Note: the PDK is modified. The flow below ran on IHP SG13G2 with a modified .lib file, in which the cells' delays, pin capacitances and power were randomly rescaled. The results are therefore not those of the original IHP SG13G2. The other PDK files (.lef, .gds, wire RC) are unchanged.

===== config.mk =====
export PLATFORM = ihp-sg13g2
export DESIGN_NAME = sevenseg_scan_ctl
export DESIGN_NICKNAME = d
export VERILOG_FILES = /design/src/rtl/sevenseg_pkg.sv /design/src/rtl/sevenseg_ext.sv /design/src/rtl/sevenseg_scan_timer.sv /design/src/rtl/sevenseg_scan_ctl.sv
export SDC_FILE = /design/constraint.sdc
export NUM_CORES = 1
export LEC_CHECK = 0
export ABC_AREA = 1
export ABC_CLOCK_PERIOD_IN_PS = 4050
export BUFFER_PORTS_ARGS = -buffer_cell sg13g2_buf_2
export CORE_MARGIN = 20
export CORE_UTILIZATION = 33
export DETAILED_ROUTE_END_ITERATION = 12
export GPL_ROUTABILITY_DRIVEN = 0
export LIB_FILES = /design/modified/sg13g2_stdcell_typ_1p20V_25C.lib
export PLACE_DENSITY_LB_ADDON = 0.12
export SYNTH_ARGS = -nofsm -noshare
export SYNTH_HDL_FRONTEND = slang
export SYNTH_SLANG_ARGS = --single-unit

===== constraint.sdc =====
create_clock -name clk -period 4.05 [get_ports clk]
set_clock_uncertainty 0.1 [all_clocks]
set_input_delay 0.2025 -clock clk [delete_from_list [all_inputs] [get_ports clk]]
set_output_delay 0.2025 -clock clk [all_outputs]
set_load 0.005 [all_outputs]

===== src/rtl/sevenseg_pkg.sv =====
// Shared types and helpers for the seven-segment scan controller.
// Holds PWM constants, the digit code type and the anode pattern function.
package sevenseg_pkg;

   localparam int PWM_STEPS = 16;
   localparam int PHASE_W   = 4;
   localparam int MAX_DIG   = 16;

   typedef logic [6:0]         digit_t;
   typedef logic [PHASE_W-1:0] phase_t;

   localparam logic [6:0] SEG_OFF = 7'h7F;

   // Active-low one-hot anode pattern; bits at or above ndig stay high.
   function automatic logic [MAX_DIG-1:0] onehot_n(
      input logic [3:0] idx,
      input int         ndig
   );
      logic [MAX_DIG-1:0] r;
      r = '1;
      for (int i = 0; i < MAX_DIG; i++) begin
         if (i < ndig && 4'(i) == idx) begin
            r[i] = 1'b0;
         end
      end
      return r;
   endfunction

endpackage


===== src/rtl/sevenseg_ext.sv =====
// Extended seven-segment decoder, active-low outputs (bit order gfedcba).
// Ports: code (digit_t) in; segs_n, dp_n out.
// code[3:0] hex glyph, code[4] blank glyph, code[5] minus sign, code[6] dp.
module sevenseg_ext
   import sevenseg_pkg::*;
(
   input  digit_t     code,
   output logic [6:0] segs_n,
   output logic       dp_n
);

   always_comb begin
      segs_n = SEG_OFF;
      dp_n   = ~code[6];
      if (code[4]) begin
         segs_n = SEG_OFF;
      end else if (code[5]) begin
         segs_n = 7'h3F;
      end else begin
         case (code[3:0])
            4'h0: segs_n = 7'h40;
            4'h1: segs_n = 7'h79;
            4'h2: segs_n = 7'h24;
            4'h3: segs_n = 7'h30;
            4'h4: segs_n = 7'h19;
            4'h5: segs_n = 7'h12;
            4'h6: segs_n = 7'h02;
            4'h7: segs_n = 7'h78;
            4'h8: segs_n = 7'h00;
            4'h9: segs_n = 7'h10;
            4'hA: segs_n = 7'h08;
            4'hB: segs_n = 7'h03;
            4'hC: segs_n = 7'h46;
            4'hD: segs_n = 7'h21;
            4'hE: segs_n = 7'h06;
            default: segs_n = 7'h0E;
         endcase
      end
   end

endmodule


===== src/rtl/sevenseg_scan_timer.sv =====
// Scan timing chain: prescaler -> PWM phase -> digit index -> blink frames.
// Ports: clk, rst in; phase, idx, frame_start, blink_ph out (all registered).
module sevenseg_scan_timer
   import sevenseg_pkg::*;
#(
   parameter int NDIG         = 8,
   parameter int SUB_DIV      = 6250,
   parameter int BLINK_FRAMES = 64,
   parameter int IDX_W        = $clog2(NDIG)
) (
   input  logic             clk,
   input  logic             rst,
   output phase_t           phase,
   output logic [IDX_W-1:0] idx,
   output logic             frame_start,
   output logic             blink_ph
);

   localparam int PRE_W = (SUB_DIV > 1) ? $clog2(SUB_DIV) : 1;
   localparam int BLK_W = (BLINK_FRAMES > 1) ? $clog2(BLINK_FRAMES) : 1;

   localparam logic [PRE_W-1:0] PRE_LAST = PRE_W'(SUB_DIV - 1);
   localparam logic [IDX_W-1:0] IDX_LAST = IDX_W'(NDIG - 1);
   localparam logic [BLK_W-1:0] BLK_LAST = BLK_W'(BLINK_FRAMES - 1);
   localparam phase_t           PH_LAST  = phase_t'(PWM_STEPS - 1);

   logic [PRE_W-1:0] presc;
   logic [BLK_W-1:0] fcnt;
   logic             sub_tick;
   logic             ph_wrap;
   logic             idx_wrap;

   assign sub_tick = (presc == PRE_LAST);
   assign ph_wrap  = sub_tick && (phase == PH_LAST);
   assign idx_wrap = ph_wrap && (idx == IDX_LAST);

   always_ff @(posedge clk or posedge rst) begin
      if (rst) begin
         presc       <= '0;
         phase       <= '0;
         idx         <= '0;
         fcnt        <= '0;
         blink_ph    <= 1'b0;
         frame_start <= 1'b0;
      end else begin
         presc <= sub_tick ? '0 : presc + 1'b1;
         if (sub_tick) begin
            phase <= phase + 1'b1;
         end
         if (ph_wrap) begin
            idx <= (idx == IDX_LAST) ? '0 : idx + 1'b1;
         end
         // Registered so the pulse lines up with the first idx = 0 cycle.
         frame_start <= idx_wrap;
         if (frame_start) begin
            if (fcnt == BLK_LAST) begin
               fcnt     <= '0;
               blink_ph <= ~blink_ph;
            end else begin
               fcnt <= fcnt + 1'b1;
            end
         end
      end
   end

endmodule


===== src/rtl/sevenseg_scan_ctl.sv =====
// Multi-digit seven-segment scan controller with double-buffered updates,
// PWM brightness, blink, blanking and a dark phase 0 against ghosting.
// Ports: clk, rst, d, dp_en, blank, blink, bright, load in;
//        segs_n, dp_n, an_n, frame_start out (all registered).
module sevenseg_scan_ctl
   import sevenseg_pkg::*;
#(
   parameter int NDIG         = 8,
   parameter int SUB_DIV      = 6250,
   parameter int BLINK_FRAMES = 64
) (
   input  logic              clk,
   input  logic              rst,
   input  logic [NDIG*7-1:0] d,
   input  logic [NDIG-1:0]   dp_en,
   input  logic [NDIG-1:0]   blank,
   input  logic [NDIG-1:0]   blink,
   input  logic [3:0]        bright,
   input  logic              load,
   output logic [6:0]        segs_n,
   output logic              dp_n,
   output logic [NDIG-1:0]   an_n,
   output logic              frame_start
);

   localparam int IDX_W = $clog2(NDIG);

   phase_t           phase;
   logic [IDX_W-1:0] idx;
   logic             blink_ph;

   sevenseg_scan_timer #(
      .NDIG         (NDIG),
      .SUB_DIV      (SUB_DIV),
      .BLINK_FRAMES (BLINK_FRAMES),
      .IDX_W        (IDX_W)
   ) u_timer (
      .clk         (clk),
      .rst         (rst),
      .phase       (phase),
      .idx         (idx),
      .frame_start (frame_start),
      .blink_ph    (blink_ph)
   );

   logic [NDIG*7-1:0] sh_d,     ac_d;
   logic [NDIG-1:0]   sh_dp,    ac_dp;
   logic [NDIG-1:0]   sh_blank, ac_blank;
   logic [NDIG-1:0]   sh_blink, ac_blink;
   logic [3:0]        sh_bright, ac_bright;

   // The swap reads the shadow before a same-cycle load lands in it,
   // so such a load waits for the following frame boundary.
   always_ff @(posedge clk or posedge rst) begin
      if (rst) begin
         sh_d      <= '0;
         sh_dp     <= '0;
         sh_blank  <= '1;
         sh_blink  <= '0;
         sh_bright <= 4'hF;
         ac_d      <= '0;
         ac_dp     <= '0;
         ac_blank  <= '1;
         ac_blink  <= '0;
         ac_bright <= 4'hF;
      end else begin
         if (frame_start) begin
            ac_d      <= sh_d;
            ac_dp     <= sh_dp;
            ac_blank  <= sh_blank;
            ac_blink  <= sh_blink;
            ac_bright <= sh_bright;
         end
         if (load) begin
            sh_d      <= d;
            sh_dp     <= dp_en;
            sh_blank  <= blank;
            sh_blink  <= blink;
            sh_bright <= bright;
         end
      end
   end

   digit_t     code;
   logic [6:0] dec_segs;
   logic       dec_dp;
   logic       lit;

   assign code = ac_d[7*int'(idx) +: 7];

   sevenseg_ext u_dec (
      .code   (code),
      .segs_n (dec_segs),
      .dp_n   (dec_dp)
   );

   // Phase 0 is never lit, so the anode handover always has a dark gap.
   assign lit = (phase != '0)
             && (phase <= ac_bright)
             && !ac_blank[idx]
             && !(ac_blink[idx] && blink_ph);

   always_ff @(posedge clk or posedge rst) begin
      if (rst) begin
         segs_n <= SEG_OFF;
         dp_n   <= 1'b1;
         an_n   <= '1;
      end else begin
         segs_n <= lit ? dec_segs : SEG_OFF;
         dp_n   <= lit ? (dec_dp & ~ac_dp[idx]) : 1'b1;
         an_n   <= lit ? NDIG'(onehot_n(4'(idx), NDIG)) : '1;
      end
   end

endmodule


===== ihp-sg13g2_excerpts/config.mk =====
# Some lines of ihp-sg13g2/config.mk
# The design's config.mk overrides what is set with ?=.
export DONT_USE_CELLS += \
sg13g2_lgcp_1 \
sg13g2_sighold \
sg13g2_slgcp_1 \
sg13g2_dfrbp_2
export MIN_ROUTING_LAYER    ?= Metal2
export MAX_ROUTING_LAYER    ?= Metal5

===== ihp-sg13g2_excerpts/tech.lef =====
# Some lines of ihp-sg13g2/lef/sg13g2_tech.lef
LAYER Metal1
  TYPE ROUTING ;
  DIRECTION HORIZONTAL ;
  PITCH 0.42 ;
  WIDTH 0.16 ;
END Metal1
LAYER Metal2
  TYPE ROUTING ;
  DIRECTION VERTICAL ;
  PITCH 0.48 ;
  WIDTH 0.20 ;
END Metal2
LAYER Metal3
  TYPE ROUTING ;
  DIRECTION HORIZONTAL ;
  PITCH 0.42 ;
  WIDTH 0.20 ;
END Metal3
LAYER Metal4
  TYPE ROUTING ;
  DIRECTION VERTICAL ;
  PITCH 0.48 ;
  WIDTH 0.20 ;
END Metal4
LAYER Metal5
  TYPE ROUTING ;
  DIRECTION HORIZONTAL ;
  PITCH 0.42 ;
  WIDTH 0.20 ;
END Metal5
# Some lines of ihp-sg13g2/lef/sg13g2_stdcell.lef
SITE CoreSite
  CLASS CORE ;
  SIZE 0.48 BY 3.78 ;
END CoreSite

===== ihp-sg13g2_excerpts/setRC.tcl =====
# Some lines of ihp-sg13g2/setRC.tcl
# kohm/um and pF/um, for estimates until the routed wires are extracted.
set_layer_rc -layer Metal2 -resistance 2.53519E-03 -capacitance 1.69121E-04
set_layer_rc -layer Metal3 -resistance 1.54329E-03 -capacitance 1.82832E-04
set_layer_rc -layer Metal4 -resistance 6.31424E-04 -capacitance 1.66454E-04
set_layer_rc -layer Metal5 -resistance 6.84051E-04 -capacitance 8.57431E-05
set_wire_rc -signal -resistance 2.07259E-03 -capacitance 1.73072E-04
set_wire_rc -clock -resistance 2.48603E-03 -capacitance 1.44812E-04

===== ihp-sg13g2_excerpts/modified/cells.lib =====
/* modified .lib: these are not the original PDK's values */
/* Excerpt of the modified library that the flow read. Cells: for some kinds of gate, the type with
   the most instances after synthesis of run 1. It also covers part of the worst setup path after
   synthesis of run 1. Delay tables are given for some arcs of that path, cut to the rows and
   columns near its slews and loads. Further tables are examples, with their first few index points
   only. Everything else is left out. */
/* /design/modified/sg13g2_stdcell_typ_1p20V_25C.lib (modified) */
library (sg13g2_stdcell_typ_1p20V_25C) {
  delay_model : table_lookup;
  capacitive_load_unit (1,pf);
  leakage_power_unit : "1pW";
  time_unit : "1ns";
  voltage_unit : "1V";
  input_threshold_pct_fall : 50;
  input_threshold_pct_rise : 50;
  nom_voltage : 1.2;
  output_threshold_pct_fall : 50;
  output_threshold_pct_rise : 50;
  slew_lower_threshold_pct_fall : 20;
  slew_lower_threshold_pct_rise : 20;
  slew_upper_threshold_pct_fall : 80;
  slew_upper_threshold_pct_rise : 80;
  power_lut_template (POWER_7x7ds1) {
    variable_1 : input_transition_time;
    variable_2 : total_output_net_capacitance;
  }
  lu_table_template (TIMING_DELAY_7x7ds1) {
    variable_1 : input_net_transition;
    variable_2 : total_output_net_capacitance;
  }
  power_lut_template (passive_POWER_7x1ds1) {
    variable_1 : input_transition_time;
  }
  cell (sg13g2_a21oi_1) {
    area : 9.072;
    cell_leakage_power : 100.74;
    pin (Y) {
      direction : "output";
      function : "!((A1*A2)+B1)";
      timing () {
        related_pin : "A1";
        timing_sense : negative_unate;
        timing_type : combinational;
        cell_rise (TIMING_DELAY_7x7ds1) {
          index_1 ("0.0186, 0.0966");
          index_2 ("0.001, 0.0234, 0.039");
          values ( \
            "0.0426883, 0.16262, 0.24455", \
            "0.0661095, 0.192157, 0.274473" \
          );
        }
      }
    }
    pin (A1) {
      direction : "input";
      capacitance : 0.00259197;
    }
    pin (A2) {
      direction : "input";
      capacitance : 0.00262256;
    }
    pin (B1) {
      direction : "input";
      capacitance : 0.00247533;
    }
  }
  cell (sg13g2_and3_1) {
    area : 12.7008;
    cell_leakage_power : 205.327;
    pin (X) {
      direction : "output";
      function : "(A*B*C)";
      timing () {
        related_pin : "A";
        timing_sense : positive_unate;
        timing_type : combinational;
        cell_rise (TIMING_DELAY_7x7ds1) {
          index_1 ("0.0186, 0.0966");
          index_2 ("0.001, 0.0234");
          values ( \
            "0.102486, 0.188679", \
            "0.138738, 0.225513" \
          );
        }
      }
    }
    pin (A) {
      direction : "input";
      capacitance : 0.00202858;
    }
    pin (B) {
      direction : "input";
      capacitance : 0.00201153;
    }
    pin (C) {
      direction : "input";
      capacitance : 0.00201798;
    }
  }
  cell (sg13g2_buf_1) {
    area : 7.2576;
    cell_leakage_power : 153.341;
    pin (X) {
      direction : "output";
      function : "A";
      timing () {
        related_pin : "A";
        timing_sense : positive_unate;
        timing_type : combinational;
        cell_rise (TIMING_DELAY_7x7ds1) {
          index_1 ("0.0186, 0.0966");
          index_2 ("0.001, 0.0234");
          values ( \
            "0.0372757, 0.0864863", \
            "0.0622307, 0.111921" \
          );
        }
      }
    }
    pin (A) {
      direction : "input";
      capacitance : 0.00165227;
    }
  }
  cell (sg13g2_dfrbpq_1) {
    area : 48.9888;
    cell_leakage_power : 607.514;
    pin (Q) {
      direction : "output";
      function : "IQ";
      timing () {
        related_pin : "CLK";
        timing_sense : non_unate;
        timing_type : rising_edge;
        cell_rise (TIMING_DELAY_7x7ds1) {
          index_1 ("0.0186, 0.0966");
          index_2 ("0.001, 0.0234, 0.039");
          values ( \
            "0.140681, 0.1994, 0.238385", \
            "0.174495, 0.233732, 0.272821" \
          );
        }
      }
    }
    pin (CLK) {
      direction : "input";
      capacitance : 0.00246502;
      internal_power () {
        rise_power (passive_POWER_7x1ds1) {
          index_1 ("0.0186, 0.0966, 0.174");
          values ( \
            "0.0130352, 0.0125794, 0.0126105" \
          );
        }
      }
    }
    pin (D) {
      direction : "input";
      capacitance : 0.00126346;
    }
    pin (RESET_B) {
      direction : "input";
      capacitance : 0.00452713;
    }
    ff (IQ,IQN) {
      clear : "RESET_B'";
      clocked_on : "CLK";
      next_state : "D";
    }
  }
  cell (sg13g2_inv_1) {
    area : 5.4432;
    cell_leakage_power : 56.0728;
    pin (Y) {
      direction : "output";
      function : "!(A)";
    }
    pin (A) {
      direction : "input";
      capacitance : 0.00255203;
    }
  }
  cell (sg13g2_inv_4) {
    area : 10.8864;
    pin (Y) {
      direction : "output";
      function : "!(A)";
      timing () {
        related_pin : "A";
        timing_sense : negative_unate;
        timing_type : combinational;
        cell_fall (TIMING_DELAY_7x7ds1) {
          index_1 ("0.0186, 0.0966, 0.174");
          index_2 ("0.001, 0.0936");
          values ( \
            "0.0136623, 0.060576", \
            "0.0268635, 0.0988487", \
            "0.0335445, 0.127367" \
          );
        }
      }
    }
    pin (A) {
      direction : "input";
      capacitance : 0.00998678;
    }
  }
  cell (sg13g2_mux2_1) {
    area : 18.144;
    cell_leakage_power : 322.704;
    pin (X) {
      direction : "output";
      function : "(!S*A0)+(S*A1)";
      timing () {
        related_pin : "A0";
        timing_sense : positive_unate;
        timing_type : combinational;
        cell_rise (TIMING_DELAY_7x7ds1) {
          index_1 ("0.0186, 0.0966");
          index_2 ("0.001, 0.0234");
          values ( \
            "0.0590995, 0.111927", \
            "0.0856657, 0.138743" \
          );
        }
      }
      internal_power () {
        related_pin : "S";
        rise_power (POWER_7x7ds1) {
          index_1 ("0.0186, 0.0966");
          index_2 ("0.001, 0.0234, 0.039");
          values ( \
            "0.0084414, 0.00879535, 0.00882093", \
            "0.00835645, 0.00869246, 0.00874677" \
          );
        }
      }
    }
    pin (A0) {
      direction : "input";
      capacitance : 0.00211322;
    }
    pin (A1) {
      direction : "input";
      capacitance : 0.0021923;
    }
    pin (S) {
      direction : "input";
      capacitance : 0.00383824;
    }
  }
  cell (sg13g2_nand2_1) {
    area : 7.2576;
    cell_leakage_power : 65.8089;
    pin (Y) {
      direction : "output";
      function : "!(A*B)";
    }
    pin (A) {
      direction : "input";
      capacitance : 0.00300137;
    }
    pin (B) {
      direction : "input";
      capacitance : 0.00309724;
    }
  }
  cell (sg13g2_nand3_1) {
    area : 9.072;
    pin (Y) {
      direction : "output";
      function : "!(A*B*C)";
      timing () {
        related_pin : "A";
        timing_sense : negative_unate;
        timing_type : combinational;
        cell_fall (TIMING_DELAY_7x7ds1) {
          index_1 ("0.0966, 0.174, 0.3294");
          index_2 ("0.001, 0.0234, 0.039");
          values ( \
            "0.0805279, 0.251814, 0.360382", \
            "0.0993345, 0.292702, 0.403418", \
            "0.125449, 0.361, 0.482704" \
          );
        }
      }
    }
    pin (A) {
      direction : "input";
      capacitance : 0.00299496;
    }
    pin (B) {
      direction : "input";
      capacitance : 0.00312987;
    }
    pin (C) {
      direction : "input";
      capacitance : 0.00309834;
    }
  }
  cell (sg13g2_nor2_1) {
    area : 7.2576;
    cell_leakage_power : 78.7773;
    pin (Y) {
      direction : "output";
      function : "!(A+B)";
    }
    pin (A) {
      direction : "input";
      capacitance : 0.00240214;
    }
    pin (B) {
      direction : "input";
      capacitance : 0.00230606;
    }
  }
  cell (sg13g2_nor2_2) {
    area : 10.8864;
    pin (Y) {
      direction : "output";
      function : "!(A+B)";
      timing () {
        related_pin : "A";
        timing_sense : negative_unate;
        timing_type : combinational;
        cell_rise (TIMING_DELAY_7x7ds1) {
          index_1 ("0.0186, 0.0966");
          index_2 ("0.001, 0.0234");
          values ( \
            "0.0382128, 0.103017", \
            "0.0608463, 0.132791" \
          );
        }
      }
    }
    pin (A) {
      direction : "input";
      capacitance : 0.00458462;
    }
    pin (B) {
      direction : "input";
      capacitance : 0.00442741;
    }
  }
  cell (sg13g2_nor3_2) {
    area : 16.3296;
    pin (Y) {
      direction : "output";
      function : "!(A+B+C)";
      timing () {
        related_pin : "C";
        timing_sense : negative_unate;
        timing_type : combinational;
        cell_rise (TIMING_DELAY_7x7ds1) {
          index_1 ("0.0186, 0.0966, 0.174, 0.3294");
          index_2 ("0.001, 0.0468");
          values ( \
            "0.044909, 0.24592", \
            "0.0674416, 0.274354", \
            "0.0812774, 0.304045", \
            "0.100286, 0.361624" \
          );
        }
      }
    }
    pin (A) {
      direction : "input";
      capacitance : 0.00455016;
    }
    pin (B) {
      direction : "input";
      capacitance : 0.00454392;
    }
    pin (C) {
      direction : "input";
      capacitance : 0.00440176;
    }
  }
  cell (sg13g2_o21ai_1) {
    area : 9.072;
    cell_leakage_power : 136.771;
    pin (Y) {
      direction : "output";
      function : "!((A1+A2)*B1)";
      timing () {
        related_pin : "A2";
        timing_sense : negative_unate;
        timing_type : combinational;
        cell_rise (TIMING_DELAY_7x7ds1) {
          index_1 ("0.0186, 0.0966");
          index_2 ("0.001, 0.0234");
          values ( \
            "0.0438629, 0.162273", \
            "0.065923, 0.188994" \
          );
        }
      }
      internal_power () {
        related_pin : "B1";
        rise_power (POWER_7x7ds1) {
          index_1 ("0.0186, 0.0966, 0.174");
          index_2 ("0.001, 0.0234, 0.039");
          values ( \
            "0.00184697, 0.00240706, 0.00239875", \
            "0.00167971, 0.00214965, 0.00219215", \
            "0.00184142, 0.00199189, 0.0021406" \
          );
        }
      }
    }
    pin (A1) {
      direction : "input";
      capacitance : 0.00276467;
    }
    pin (A2) {
      direction : "input";
      capacitance : 0.00273929;
    }
    pin (B1) {
      direction : "input";
      capacitance : 0.0026319;
    }
  }
  cell (sg13g2_or3_1) {
    area : 12.7008;
    cell_leakage_power : 90.223;
    pin (X) {
      direction : "output";
      function : "(A+B+C)";
      timing () {
        related_pin : "A";
        timing_sense : positive_unate;
        timing_type : combinational;
        cell_rise (TIMING_DELAY_7x7ds1) {
          index_1 ("0.0186, 0.0966, 0.174");
          index_2 ("0.001, 0.0234");
          values ( \
            "0.0464806, 0.0951818", \
            "0.0759182, 0.124903", \
            "0.0959321, 0.145704" \
          );
        }
      }
    }
    pin (A) {
      direction : "input";
      capacitance : 0.00194567;
    }
    pin (B) {
      direction : "input";
      capacitance : 0.00189572;
    }
    pin (C) {
      direction : "input";
      capacitance : 0.00180231;
    }
  }
  cell (sg13g2_xnor2_1) {
    area : 14.5152;
    cell_leakage_power : 151.918;
    pin (Y) {
      direction : "output";
      function : "!(A^B)";
      timing () {
        related_pin : "A";
        timing_sense : non_unate;
        timing_type : combinational;
        cell_rise (TIMING_DELAY_7x7ds1) {
          index_1 ("0.0186, 0.0966");
          index_2 ("0.001, 0.0234, 0.039");
          values ( \
            "0.0549401, 0.188279, 0.27911", \
            "0.0827572, 0.220769, 0.311968" \
          );
        }
      }
    }
    pin (A) {
      direction : "input";
      capacitance : 0.00455365;
    }
    pin (B) {
      direction : "input";
      capacitance : 0.00412153;
    }
  }
}

The following results are with the modified .lib, not the original.
# Cells and area after synthesis of run 1, for the excerpt's cell types

Instances and area:

| cell             | count | total area (sq um) |
|---|---|---|
| dfrbpq_1         | 212   | 10385.6 |
| o21ai_1          | 94    | 852.8 |
| inv_1            | 91    | 495.3 |
| nor2_1           | 85    | 616.9 |
| mux2_1           | 82    | 1487.8 |
| nand2_1          | 77    | 558.8 |
| a21oi_1          | 54    | 489.9 |
| buf_1            | 37    | 268.5 |
| xnor2_1          | 8     | 116.1 |
| nand3_1          | 4     | 36.3 |
| nor3_2           | 3     | 49.0 |
| nor2_2           | 3     | 32.7 |
| and3_1           | 2     | 25.4 |
| or3_1            | 2     | 25.4 |
| inv_4            | 2     | 21.8 |
| other types (14) | 85    | 856.1 |
| all cells        | 841   | 16318.4 |

# Cell delays on the worst setup path before layout of run 1

Ideal clock, no wire load.

Path kind: register -> register
Clock arrival at the launching flip-flop: 0.0000 ns

Arcs:

| cell     | arc      | transitions  | input slew (ns) | load capacitance (pF) | arc delay (ns) | arrival at the output (ns) |
|---|---|---|---|---|---|---|
| dfrbpq_1 | CLK -> Q | rise -> rise | 0.0000          | 0.0154                | 0.1702         | 0.1702 |
| inv_4    | A -> Y   | rise -> fall | 0.0650          | 0.0046                | 0.0239         | 0.1941 |
| nor2_2   | A -> Y   | fall -> rise | 0.0149          | 0.0151                | 0.0777         | 0.2718 |
| nand2_2  | A -> Y   | rise -> fall | 0.0765          | 0.0065                | 0.0664         | 0.3382 |
| nor3_2   | C -> Y   | fall -> rise | 0.0490          | 0.0132                | 0.1077         | 0.4459 |
| nand3_1  | A -> Y   | rise -> fall | 0.1174          | 0.0110                | 0.1644         | 0.6102 |
| nor3_2   | C -> Y   | fall -> rise | 0.1452          | 0.0155                | 0.1449         | 0.7551 |
| nand2_2  | A -> Y   | rise -> fall | 0.1426          | 0.0052                | 0.0789         | 0.8340 |
| o21ai_1  | A2 -> Y  | fall -> rise | 0.0571          | 0.0054                | 0.0786         | 0.9127 |
| o21ai_1  | A2 -> Y  | rise -> fall | 0.0709          | 0.0013                | 0.0421         | 0.9548 |

Arrival: 0.9548 ns
Required time: 3.8432 ns
Slack: 2.8884 ns

The following results are with the modified .lib, not the original.
==> results of run 1 <==
## state kept, by name, summed over array words and instances (netlist names)
name and flops:
ac_blank 8, ac_blink 8, ac_bright 4, ac_d 56
ac_dp 8, an_n 8, dp_n 1, segs_n 7
sh_blank 8, sh_blink 8, sh_bright 4, sh_d 56
sh_dp 8, u_timer.blink_ph 1, u_timer.fcnt 6, u_timer.frame_start 1
u_timer.idx 3, u_timer.phase 4, u_timer.presc 13
## through the flow
stage	power [µW]	instance area (µm²)	utilization (%)	hold slack, ps	instances
after floorplan	3550	16300	-	126	841
after global placement	3600	17500	36.1	137	989
after detailed placement	3600	17500	36.1	139	989
after CTS	5170	19000	39.0	0.0283	1024
after global routing	5270	19000	39.2	0.262	1029
final	5140	19000	39.2	27.3	1029
## final timing paths
path / end / cells past startpoint / slack (ps)
max reg2reg: segs_n[0] / 13 / 2470
max: segs_n[0] / 13 / 2470
min in group asynchronous: sh_d[14] / 2 / 180
max in group asynchronous: sh_blink[0] / 8 / 2800
min reg2reg: ac_d[20] / 2 / 140
min: sh_bright[0] / 2 / 30
## final cells by class
type | instances | area, µm² | area share [%]
inverter | 95 | 532 | 2.79
clock inverter | 1 | 10.9 | 0.0572
timing repair buffer | 198 | 1680 | 8.81
sequential | 212 | 10400 | 54.5
clock buffer | 33 | 1390 | 7.29
multi-input combinational | 490 | 5050 | 26.5
## repair_timing
item	in CTS	in global routing
hold buffers	1	5
endpoints found under the setup margin	0	0
gates resized for setup	0	0
hold endpoints to repair	1	5
## synth_stat cells, drive strengths merged (2+ instances only)
cell type and instances:
xnor2 8, nor2 88, nand2 80, o21ai 94
a21oi 54, xor2 5, or3 2, a22oi 8
nor4 7, dfrbpq 212, nand3 4, or2 2
nand4 3, mux2 82, inv 95, nor2b 23
buf 44, and3 2, nor3 26
## metal layers
layer / up-vias / part of all wire, % / global-route usage, %
Metal3: 22 / 46 / 9.91
Metal2: 2610 / 53 / 13.9
Metal4: 0 / 0.40 / 0
Metal1: 3320 / - / -
Metal5: - / 0 / 0
## logic make-up after synthesis
family | after synthesis | synth area share (%)
AOI/OAI and AO/OA | 157 | 8.84
xor gates and xnor gates | 13 | 1.16
buffers and inverters | 139 | 5.41
DFF | 212 | 63.6
muxes | 82 | 9.12
and+or+nand+nor | 238 | 11.8
## worst max-delay path: cells and delay by family (launching register included)
family	cells	cell delay [ps]
AOI/OAI and AO/OA	1	90
DFF	1	210
buffers and inverters	5	450
and+or+nand+nor	7	630
## cell usage in the layout, fill, tap and decap left out
| master | count |
|---|---|
| mux2_1 | 82 |
| a22oi_1 | 8 |
| nor3_2 | 3 |
| and2_1 | 1 |
| inv_4 | 3 |
| and3_1 | 2 |
| nor4_1 | 7 |
| nand2_1 | 77 |
| a21oi_1 | 54 |
| o21ai_1 | 94 |
| xnor2_1 | 8 |
| nor3_1 | 23 |
| dfrbpq_1 | 212 |
| nand2_2 | 3 |
| buf_2 | 103 |
| nand3_1 | 4 |
| or2_1 | 2 |
| nor2b_1 | 23 |
| xor2_1 | 5 |
| a21o_1 | 1 |
| or3_1 | 2 |
| nand4_1 | 3 |
| nor2_2 | 3 |
| dlygate4sd3_1 | 6 |
| inv_2 | 2 |
| inv_1 | 91 |
| nor2_1 | 85 |
| buf_1 | 89 |
| buf_16 | 28 |
| buf_8 | 5 |
## power by group through the flow
stage,clock network (µW),logic [µW],registers [µW]
after floorplan,0,71.4,3480
after global placement,0,129,3470
after detailed placement,0,128,3470
after CTS,1580,129,3450
after global routing,1660,146,3460
final,1560,128,3450
==> impl_metrics.py, run 1 <==
metrics = {
    "timing": {
        "rsz0062_at_grt": "false",
        "relSlewSlack_pct": 86.9,
        "min_period_ps": 1580,
        "timing.final.hold_violations": 0,
        "drv_slew": 0,
        "fin_crit_sh_pct": 39.0,
        "setup_viol": 0,
        "worst_slack_ps": 2470,
        "setup_tns_ps": 0,
        "drv_fanout": 0,
        "worstMarginPinSlew_ps": 328,
        "fmax_ghz": 0.633,
    },
    "place": {
        "dpl.hpwl_mm": 23.8,
        "portBuffers": 103,
        "pre_cts_slack_ps": 2500,
    },
    "hold_path": {
        "worstHoldPathType": "input pin to flop",
        "hold_start": "bright[0]",
    },
    "detailed_routing": {
        "wl_metal2_mm": 16.3,
        "wl_per_cell_um": 29.7,
        "wl_mm": 30.6,
        "drtPass1Iterations": 4,
        "drc": 0,
        "wl_metal4_um": 123,
        "post_drt_via_cell_ratio": 5.78,
        "metal3_length_mm": 14.1,
        "route.vias.total": 5952,
        "drt_first_iter_violations": 189,
        "ant_nets": 0,
    },
    "logic_synthesis": {
        "synth_area_um2": 16300,
        "ys_seq_area_share_pct": 63.6,
        "yosysWarningCount": 1,
        "yosysTopAreaCell": "dfrbpq_1",
        "synth_top_area_share_pct": 63.6,
        "synth_area_leaders": "dfrbpq_1, mux2_1, o21ai_1",
        "synth_nets": 928,
        "yosysUniqueCellTypes": 29,
        "ys_ff_latch": 212,
        "synth_flop_cell": "dfrbpq_1",
        "synth_area_per_cell_um2": 19.4,
        "synthCells": 841,
    },
    "power_and_ir_drop": {
        "powerDensity_nw_per_um2": 270,
        "ir_drop_v": 0.00189,
        "seqPwrFrac_pct": 67.2,
        "p_int_uw": 4520,
        "p_comb_share_pct": 2.5,
        "p_sw_uw": 610,
        "leakage_uw": 1.70,
        "p_clk_share_pct": 30.3,
        "p_sw_share_pct": 11.9,
    },
    "global_routing": {
        "grtUsageTotal_pct": 5.86,
        "grt_start_max_net_pins": 9,
        "antenna_found_initial": 0,
        "globalRouteOverflowTotal": 0,
        "grt_pass1_vias": 6676,
        "grt_pass1_wl_mm": 46.6,
    },
    "floorplan": {
        "ios": 104,
        "start_util_pct": 33.6,
        "well_tap_count": 0,
        "die_x_um": 262,
        "die_area_um2": 68800,
        "rows": 58,
        "die_y_um": 262,
        "coreArea_um2": 48600,
    },
    "setup_path": {
        "critical_path.max_stage_delay_ps": 210,
        "slowest_stage": "dfrbpq_1",
        "crit_chain": "inv_1, nor2_2, inv_2, buf_1, buf_1, nor2b_1, nor2_1, nand2_1, o21ai_1, nor2_1, inv_1, nor3_1, nor3_1",
        "critPathRequiredTime_ps": 4040,
        "worstPathArrival_ps": 1570,
        "critPathCaptureType": "flop",
        "rr_startpoint": "u_timer.idx[0]",
        "worstPathMaxFanout": 7,
        "startpoint": "u_timer.idx[0]",
        "criticalPathCategory": "flop to flop",
        "start_kind": "flop",
    },
    "clock_tree": {
        "htree_levels": 2,
        "clock-sinks": 212,
        "ctsLongestPathBuffers": 3,
        "tritoncts": "done",
        "cts_setup_buffers": 0,
        "ctsRootBufferMaster": "buf_8",
        "cts_buffers": 32,
        "path_clk_slew_ps": 20,
        "worstSkewPairLatency_ps": 200,
    },
    "cells_and_area": {
        "fillers": 3024,
        "diodes": 0,
        "area_growth_pct": 16.7,
        "finalNetCount": 1116,
        "drive_above_1_share_pct": 14.6,
    },
    "status": {
        "outcome": "complete, no violations",
    },
    "flow_run": {
        "maxCapViolations": 0,
    },
}
Note: power is estimated with default switching activity, not from simulation.
==> inputs of run 2 (changes only) <==
--- a/config.mk
+++ b/config.mk
@@ -6,7 +6,7 @@
 export NUM_CORES = 1
 export LEC_CHECK = 0
 export ABC_AREA = 1
-export ABC_CLOCK_PERIOD_IN_PS = 4050
+export ABC_CLOCK_PERIOD_IN_PS = 1350
 export BUFFER_PORTS_ARGS = -buffer_cell sg13g2_buf_2
 export CORE_MARGIN = 20
 export CORE_UTILIZATION = 33
==> constraint.sdc (replaced) <==
create_clock -name clk -period 1.35 [get_ports clk]
set_clock_uncertainty 0.1 [all_clocks]
set_input_delay 0.0675 -clock clk [delete_from_list [all_inputs] [get_ports clk]]
set_output_delay 0.0675 -clock clk [all_outputs]
set_load 0.005 [all_outputs]
The following results are with the modified .lib, not the original.
==> run 2 against run 1 <==
Effect of this change: power grew to 3.0 times the previous value; setup slack got worse by 2400 ps; non-clock buffer count is 115 higher; critical path depth shrank 2; flip-flop and latch count did not move; via count is 6.8% higher; wire length grew 4.0%; design area grew 8.7%; hold slack worse by 18 ps; maximum frequency increased by 28%; critical endpoint is now segs_n[4]; largest cell class unchanged; highest routed layer unchanged.
==> impl_metrics.py, run 2 (synthesis gave the netlist of run 1 again) <==
metrics = {
    "clock_tree": {
        "ctsRootBufferMaster": "buf_8",
        "worstSkewPairLatency_ps": 200,
        "clock-sinks": 212,
        "path_clk_slew_ps": 20,
        "htree_levels": 2,
        "tritoncts": "done",
        "ctsLongestPathBuffers": 3,
        "cts_buffers": 32,
    },
    "timing": {
        "setup_tns_ps": 0,
        "timing.final.hold_violations": 0,
        "drv_fanout": 0,
        "worst_slack_ps": 120,
        "rsz0062_at_grt": "true",
        "setup_viol": 0,
        "worstMarginPinSlew_ps": 232,
        "fmax_ghz": 0.813,
        "relSlewSlack_pct": 90.7,
        "min_period_ps": 1230,
        "drv_slew": 0,
        "hold_ws_ps": 9.60,
        "fin_crit_sh_pct": 91.1,
    },
    "place": {
        "portBuffers": 103,
        "dpl.hpwl_mm": 24.7,
        "pre_cts_slack_ps": -42.3,
        "placed_area_um2": 17800,
    },
    "floorplan": {
        "coreArea_um2": 48600,
        "well_tap_count": 0,
        "die_area_um2": 68800,
        "start_util_pct": 33.6,
        "rows": 58,
        "ios": 104,
        "die_x_um": 262,
        "die_y_um": 262,
    },
    "cells_and_area": {
        "fillers": 2883,
        "stdcell_area_um2": 20700,
        "layout_common_cells": "dfrbpq_1, buf_2, buf_1",
        "biggestRegsByFlops": "ac_d (56), sh_d (56), u_timer.presc (13)",
        "diodes": 0,
        "final_common_cell": "dfrbpq_1",
        "drive_above_1_share_pct": 15.5,
        "finalNetCount": 1231,
        "area_growth_pct": 26.8,
    },
    "flow_run": {
        "maxCapViolations": 0,
    },
    "power_and_ir_drop": {
        "powerDensity_nw_per_um2": 749,
        "ir_drop_v": 0.0187,
        "leakage_uw": 1.66,
        "power_uw": 15500,
    },
    "hold_path": {
        "worstHoldPathType": "input pin to flop",
    },
    "detailed_routing": {
        "wl_metal4_um": 341,
        "metal3_length_mm": 14.4,
        "drtPass1Iterations": 4,
        "drt_first_iter_violations": 223,
        "route.vias.total": 6358,
        "post_drt_via_cell_ratio": 5.56,
        "drc": 0,
        "wl_per_cell_um": 27.8,
        "wl_mm": 31.8,
        "wl_metal2_mm": 17.1,
        "ant_nets": 0,
    },
    "setup_path": {
        "worstPathMaxFanout": 8,
        "critPathRequiredTime_ps": 1340,
        "critPathCaptureType": "flop",
        "worstPathArrival_ps": 1220,
        "start_kind": "flop",
        "criticalPathCategory": "flop to flop",
    },
    "status": {
        "outcome": "complete, no violations",
    },
    "global_routing": {
        "antenna_found_initial": 0,
        "grtUsageTotal_pct": 6.10,
        "grt_start_max_net_pins": 9,
        "globalRouteOverflowTotal": 0,
        "grt_pass1_vias": 7097,
        "grt_pass1_wl_mm": 48.8,
    },
}
==> run 2: power breakdown <==
part / total (µW) / internal (µW) / switching, µW
registers: 10300 / 10300 / 63.3
clock network: 4640 / 3100 / 1540
logic: 522 / 315 / 206
==> run 2: final timing paths <==
| check | from | end | slack [ps] | cells after the start |
|---|---|---|---|---|
| worst max register to register | u_timer.idx[1] | segs_n[4] | 120 | 11 |
| max in group asynchronous | rst | segs_n[2] | 460 | 6 |
| worst max-delay path | u_timer.idx[1] | segs_n[4] | 120 | 11 |
| min in group asynchronous | rst | sh_d[12] | 230 | 3 |
| worst min register to register | sh_d[34] | sh_d[34] | 140 | 2 |
| worst min-delay path | load | sh_d[51] | 10 | 3 |
==> run 2: layer usage <==
metal   part of all wire (%)  up-vias  track usage (%)
Metal5                     0        -                0
Metal4                   1.1        0                0
Metal3                    45       40             10.0
Metal2                    54     2770             14.9
Metal1                     -     3548                -
==> run 2: cell type report <==
type / instances / area [µm²] / share of cell area, %
clock buffers: 33 / 1390 / 6.71
clock inverters: 1 / 10.9 / 0.0526
inverters: 95 / 537 / 2.59
repair buffers: 313 / 3260 / 15.8
flip-flops and latches: 212 / 10400 / 50.2
multi-input cells: 490 / 5110 / 24.7
==> run 2: through the flow <==
stage | util, % | std cells
3_3_place_gp | 36.6 | 1018
2_1_floorplan | - | 841
3_5_place_dp | 36.6 | 1018
5_1_grt | 42.6 | 1144
4_1_cts | 42.3 | 1138
6_report | 42.6 | 1144
==> run 2: repair_timing <==
item                                    CTS  global route
setup buffers                             1             6
pin swaps                                 0             6
resized for setup                         1            15
endpoints found under the setup margin    6            18
endpoints found under the hold margin    87             0
hold buffers                             85             0
==> run 2: worst max-delay path, stage by stage (launching register included) <==
cell      delay, ps
dfrbpq_2        190
inv_1            30
nor2_1           30
buf_1           100
a21oi_1         110
nand2_2         100
o21ai_1         160
inv_1            70
nor2_1           90
nor2_1           50
a21oi_1          60
nor2_1           40
==> inputs of run 3 (changes only) <==
--- a/config.mk
+++ b/config.mk
@@ -7,10 +7,10 @@
 export LEC_CHECK = 0
 export ABC_AREA = 1
 export ABC_CLOCK_PERIOD_IN_PS = 1350
-export BUFFER_PORTS_ARGS = -buffer_cell sg13g2_buf_2
 export CORE_MARGIN = 20
 export CORE_UTILIZATION = 33
 export DETAILED_ROUTE_END_ITERATION = 12
+export DONT_BUFFER_PORTS = 1
 export GPL_ROUTABILITY_DRIVEN = 0
 export LIB_FILES = /design/modified/sg13g2_stdcell_typ_1p20V_25C.lib
 export PLACE_DENSITY_LB_ADDON = 0.12
The following results are with the modified .lib, not the original.
==> run 3 against run 2 <==
Effect of this change: the flow now finishes with violations (negative hold slack); non-clock buffer count down 73; count of clock-buffer cells in the layout unchanged; power up 0.42%; utilization down 0.62 points; design area down 1.4%; register-to-register slack worse by 20 ps; critical path depth unchanged; first-iteration DRC count up 11%; hold slack worse by 61 ps; flip-flop and latch count unchanged; global-route usage up 0.055 points; setup slack worse by 24 ps; largest cell class unchanged.
==> impl_metrics.py, run 3 (synthesis gave the netlist of run 1 again) <==
metrics = {
    "cells_and_area": {
        "finalNonFillerCells": 1071,
        "finalNetCount": 1158,
        "biggestRegsByFlops": "ac_d (56), sh_d (56), u_timer.presc (13)",
        "multi_input_area_um2": 5090,
        "area_growth_pct": 25.0,
        "diodes": 0,
        "drive_above_1_share_pct": 7.00,
        "fillers": 2902,
        "layout.area.seq_um2": 10400,
        "final_common_cell": "dfrbpq_1",
        "layout_common_cells": "dfrbpq_1, dlygate4sd3_1, o21ai_1",
    },
    "timing": {
        "worstMarginPinSlew_ps": 244,
        "fmax_ghz": 0.797,
        "setup_viol": 0,
        "timing.final.hold_violations": 38,
        "fin_crit_sh_pct": 92.9,
        "min_period_ps": 1250,
        "relSlewSlack_pct": 90.3,
        "drv_fanout": 0,
        "drv_slew": 0,
        "setup_tns_ps": 0,
        "hold_ws_ps": -51.1,
    },
    "setup_path": {
        "reg2reg_to": "segs_n[3]",
        "worstRegToRegCells": 11,
        "start_kind": "flop",
        "slowest_stage": "dfrbpq_2",
        "critPathCaptureType": "flop",
        "criticalPathCategory": "flop to flop",
        "worstPathMaxFanout": 8,
        "critical_path.max_stage_delay_ps": 190,
        "path_delay_family": "simple AND/OR/NAND/NOR gates",
        "critPathRequiredTime_ps": 1330,
        "rrSetupSlack_ps": 100,
        "crit_chain": "nor2_1, buf_2, a22oi_1, nand2_1, o21ai_1, buf_2, a21oi_1, inv_1, nor2_1, a21oi_1, nor2b_1",
        "worstPathArrival_ps": 1240,
        "cp.depth": 11,
        "rr_startpoint": "u_timer.idx[1]",
        "path_buf_inv": 3,
    },
    "clock_tree": {
        "clock-sinks": 212,
        "cts_buffers": 32,
        "htree_levels": 2,
        "path_clk_slew_ps": 20,
        "ctsLongestPathBuffers": 3,
        "worstSkewPairLatency_ps": 200,
        "ctsRootBufferMaster": "buf_8",
        "tritoncts": "done",
    },
    "global_routing": {
        "grt_pass1_wl_mm": 49.4,
        "grt_start_max_net_pins": 122,
        "globalRouteOverflowTotal": 0,
        "grt_pass1_vias": 6920,
        "antenna_found_initial": 0,
        "grtUsageTotal_pct": 6.15,
    },
    "hold_path": {
        "hold_start": "load",
        "worstHoldPathType": "input pin to flop",
        "min_path_cells": 1,
        "worstHoldEndpoint": "sh_d[50]",
    },
    "status": {
        "outcome": "complete, but fails checks",
        "failed_checks": "negative hold slack",
    },
    "floorplan": {
        "die_y_um": 262,
        "ios": 104,
        "well_tap_count": 0,
        "die_area_um2": 68800,
        "rows": 58,
        "coreArea_um2": 48600,
        "die_x_um": 262,
        "start_util_pct": 33.6,
    },
    "detailed_routing": {
        "wl_mm": 32.3,
        "drtPass1Iterations": 4,
        "drc": 0,
        "wl_per_cell_um": 30.2,
        "post_drt_via_cell_ratio": 5.92,
        "drt_first_iter_violations": 247,
        "ant_nets": 0,
        "route.vias.total": 6340,
    },
    "power_and_ir_drop": {
        "leakage_uw": 1.68,
        "powerDensity_nw_per_um2": 763,
        "power_uw": 15600,
        "ir_drop_v": 0.0133,
    },
    "place": {
        "portBuffers": 0,
        "dpl.hpwl_mm": 24.4,
        "dp.cells": 896,
    },
    "flow_run": {
        "maxCapViolations": 0,
    },
}
[run 3: changes by cell type in the layout (fill, tap and decap cells not counted), sizes merged]
cell and change:
buf -121, dlygate4sd3 +48
[run 3: power by group]
| group | total, µW | switching (µW) | internal [µW] |
|---|---|---|---|
| logic | 543 | 175 | 369 |
| registers | 10400 | 66.3 | 10300 |
| clock network | 4680 | 1580 | 3100 |
[run 3: worst max-delay path by stage]
stage	from	slack, ps	end
CTS	u_timer.idx[0]	8	segs_n[0]
global route	u_timer.idx[0]	-0.4	segs_n[4]
global placement	u_timer.idx[0]	70	segs_n[4]
finish	u_timer.idx[1]	100	segs_n[3]
detailed placement	u_timer.idx[0]	-10	segs_n[0]
floorplan	u_timer.presc[1]	190	u_timer.presc[12]
[run 3: layer usage]
metal	wire, µm	GRT usage [%]	part of all wire (%)	vias up
Metal1	-	-	-	3402
Metal5	0	0	0	-
Metal2	17500	15.3	54	2859
Metal4	467	0	1.4	0
Metal3	14400	9.89	44	79
[run 3: per-stage QoR]
stage          utilization [%]  setup WS, ps  cell area [µm²]  hold slack, ps
6_report                  42.0          95.6            20400           -51.1
4_1_cts                   41.7          8.23            20300            11.0
5_1_grt                   42.0        -0.394            20400            18.1
3_5_place_dp              34.4         -11.5            16700            37.2
2_1_floorplan                -           188            16300            35.3
3_3_place_gp              34.4          71.2            16700            40.8
[run 3: layout make-up]
class | count | area share [%]
Sequential cell | 212 | 50.9
Multi-Input combinational cell | 490 | 25.0
Timing Repair Buffer | 240 | 14.6
Clock buffer | 33 | 6.80
Inverter | 95 | 2.65
Clock inverter | 1 | 0.0534
[run 3: what timing repair did]
action | in CTS | in global routing
pin swaps | 0 | 5
gates resized for setup | 1 | 15
setup buffers | 0 | 8
endpoints found under the setup margin | 2 | 19
hold buffers | 132 | 1
endpoints found under the hold margin | 84 | 2
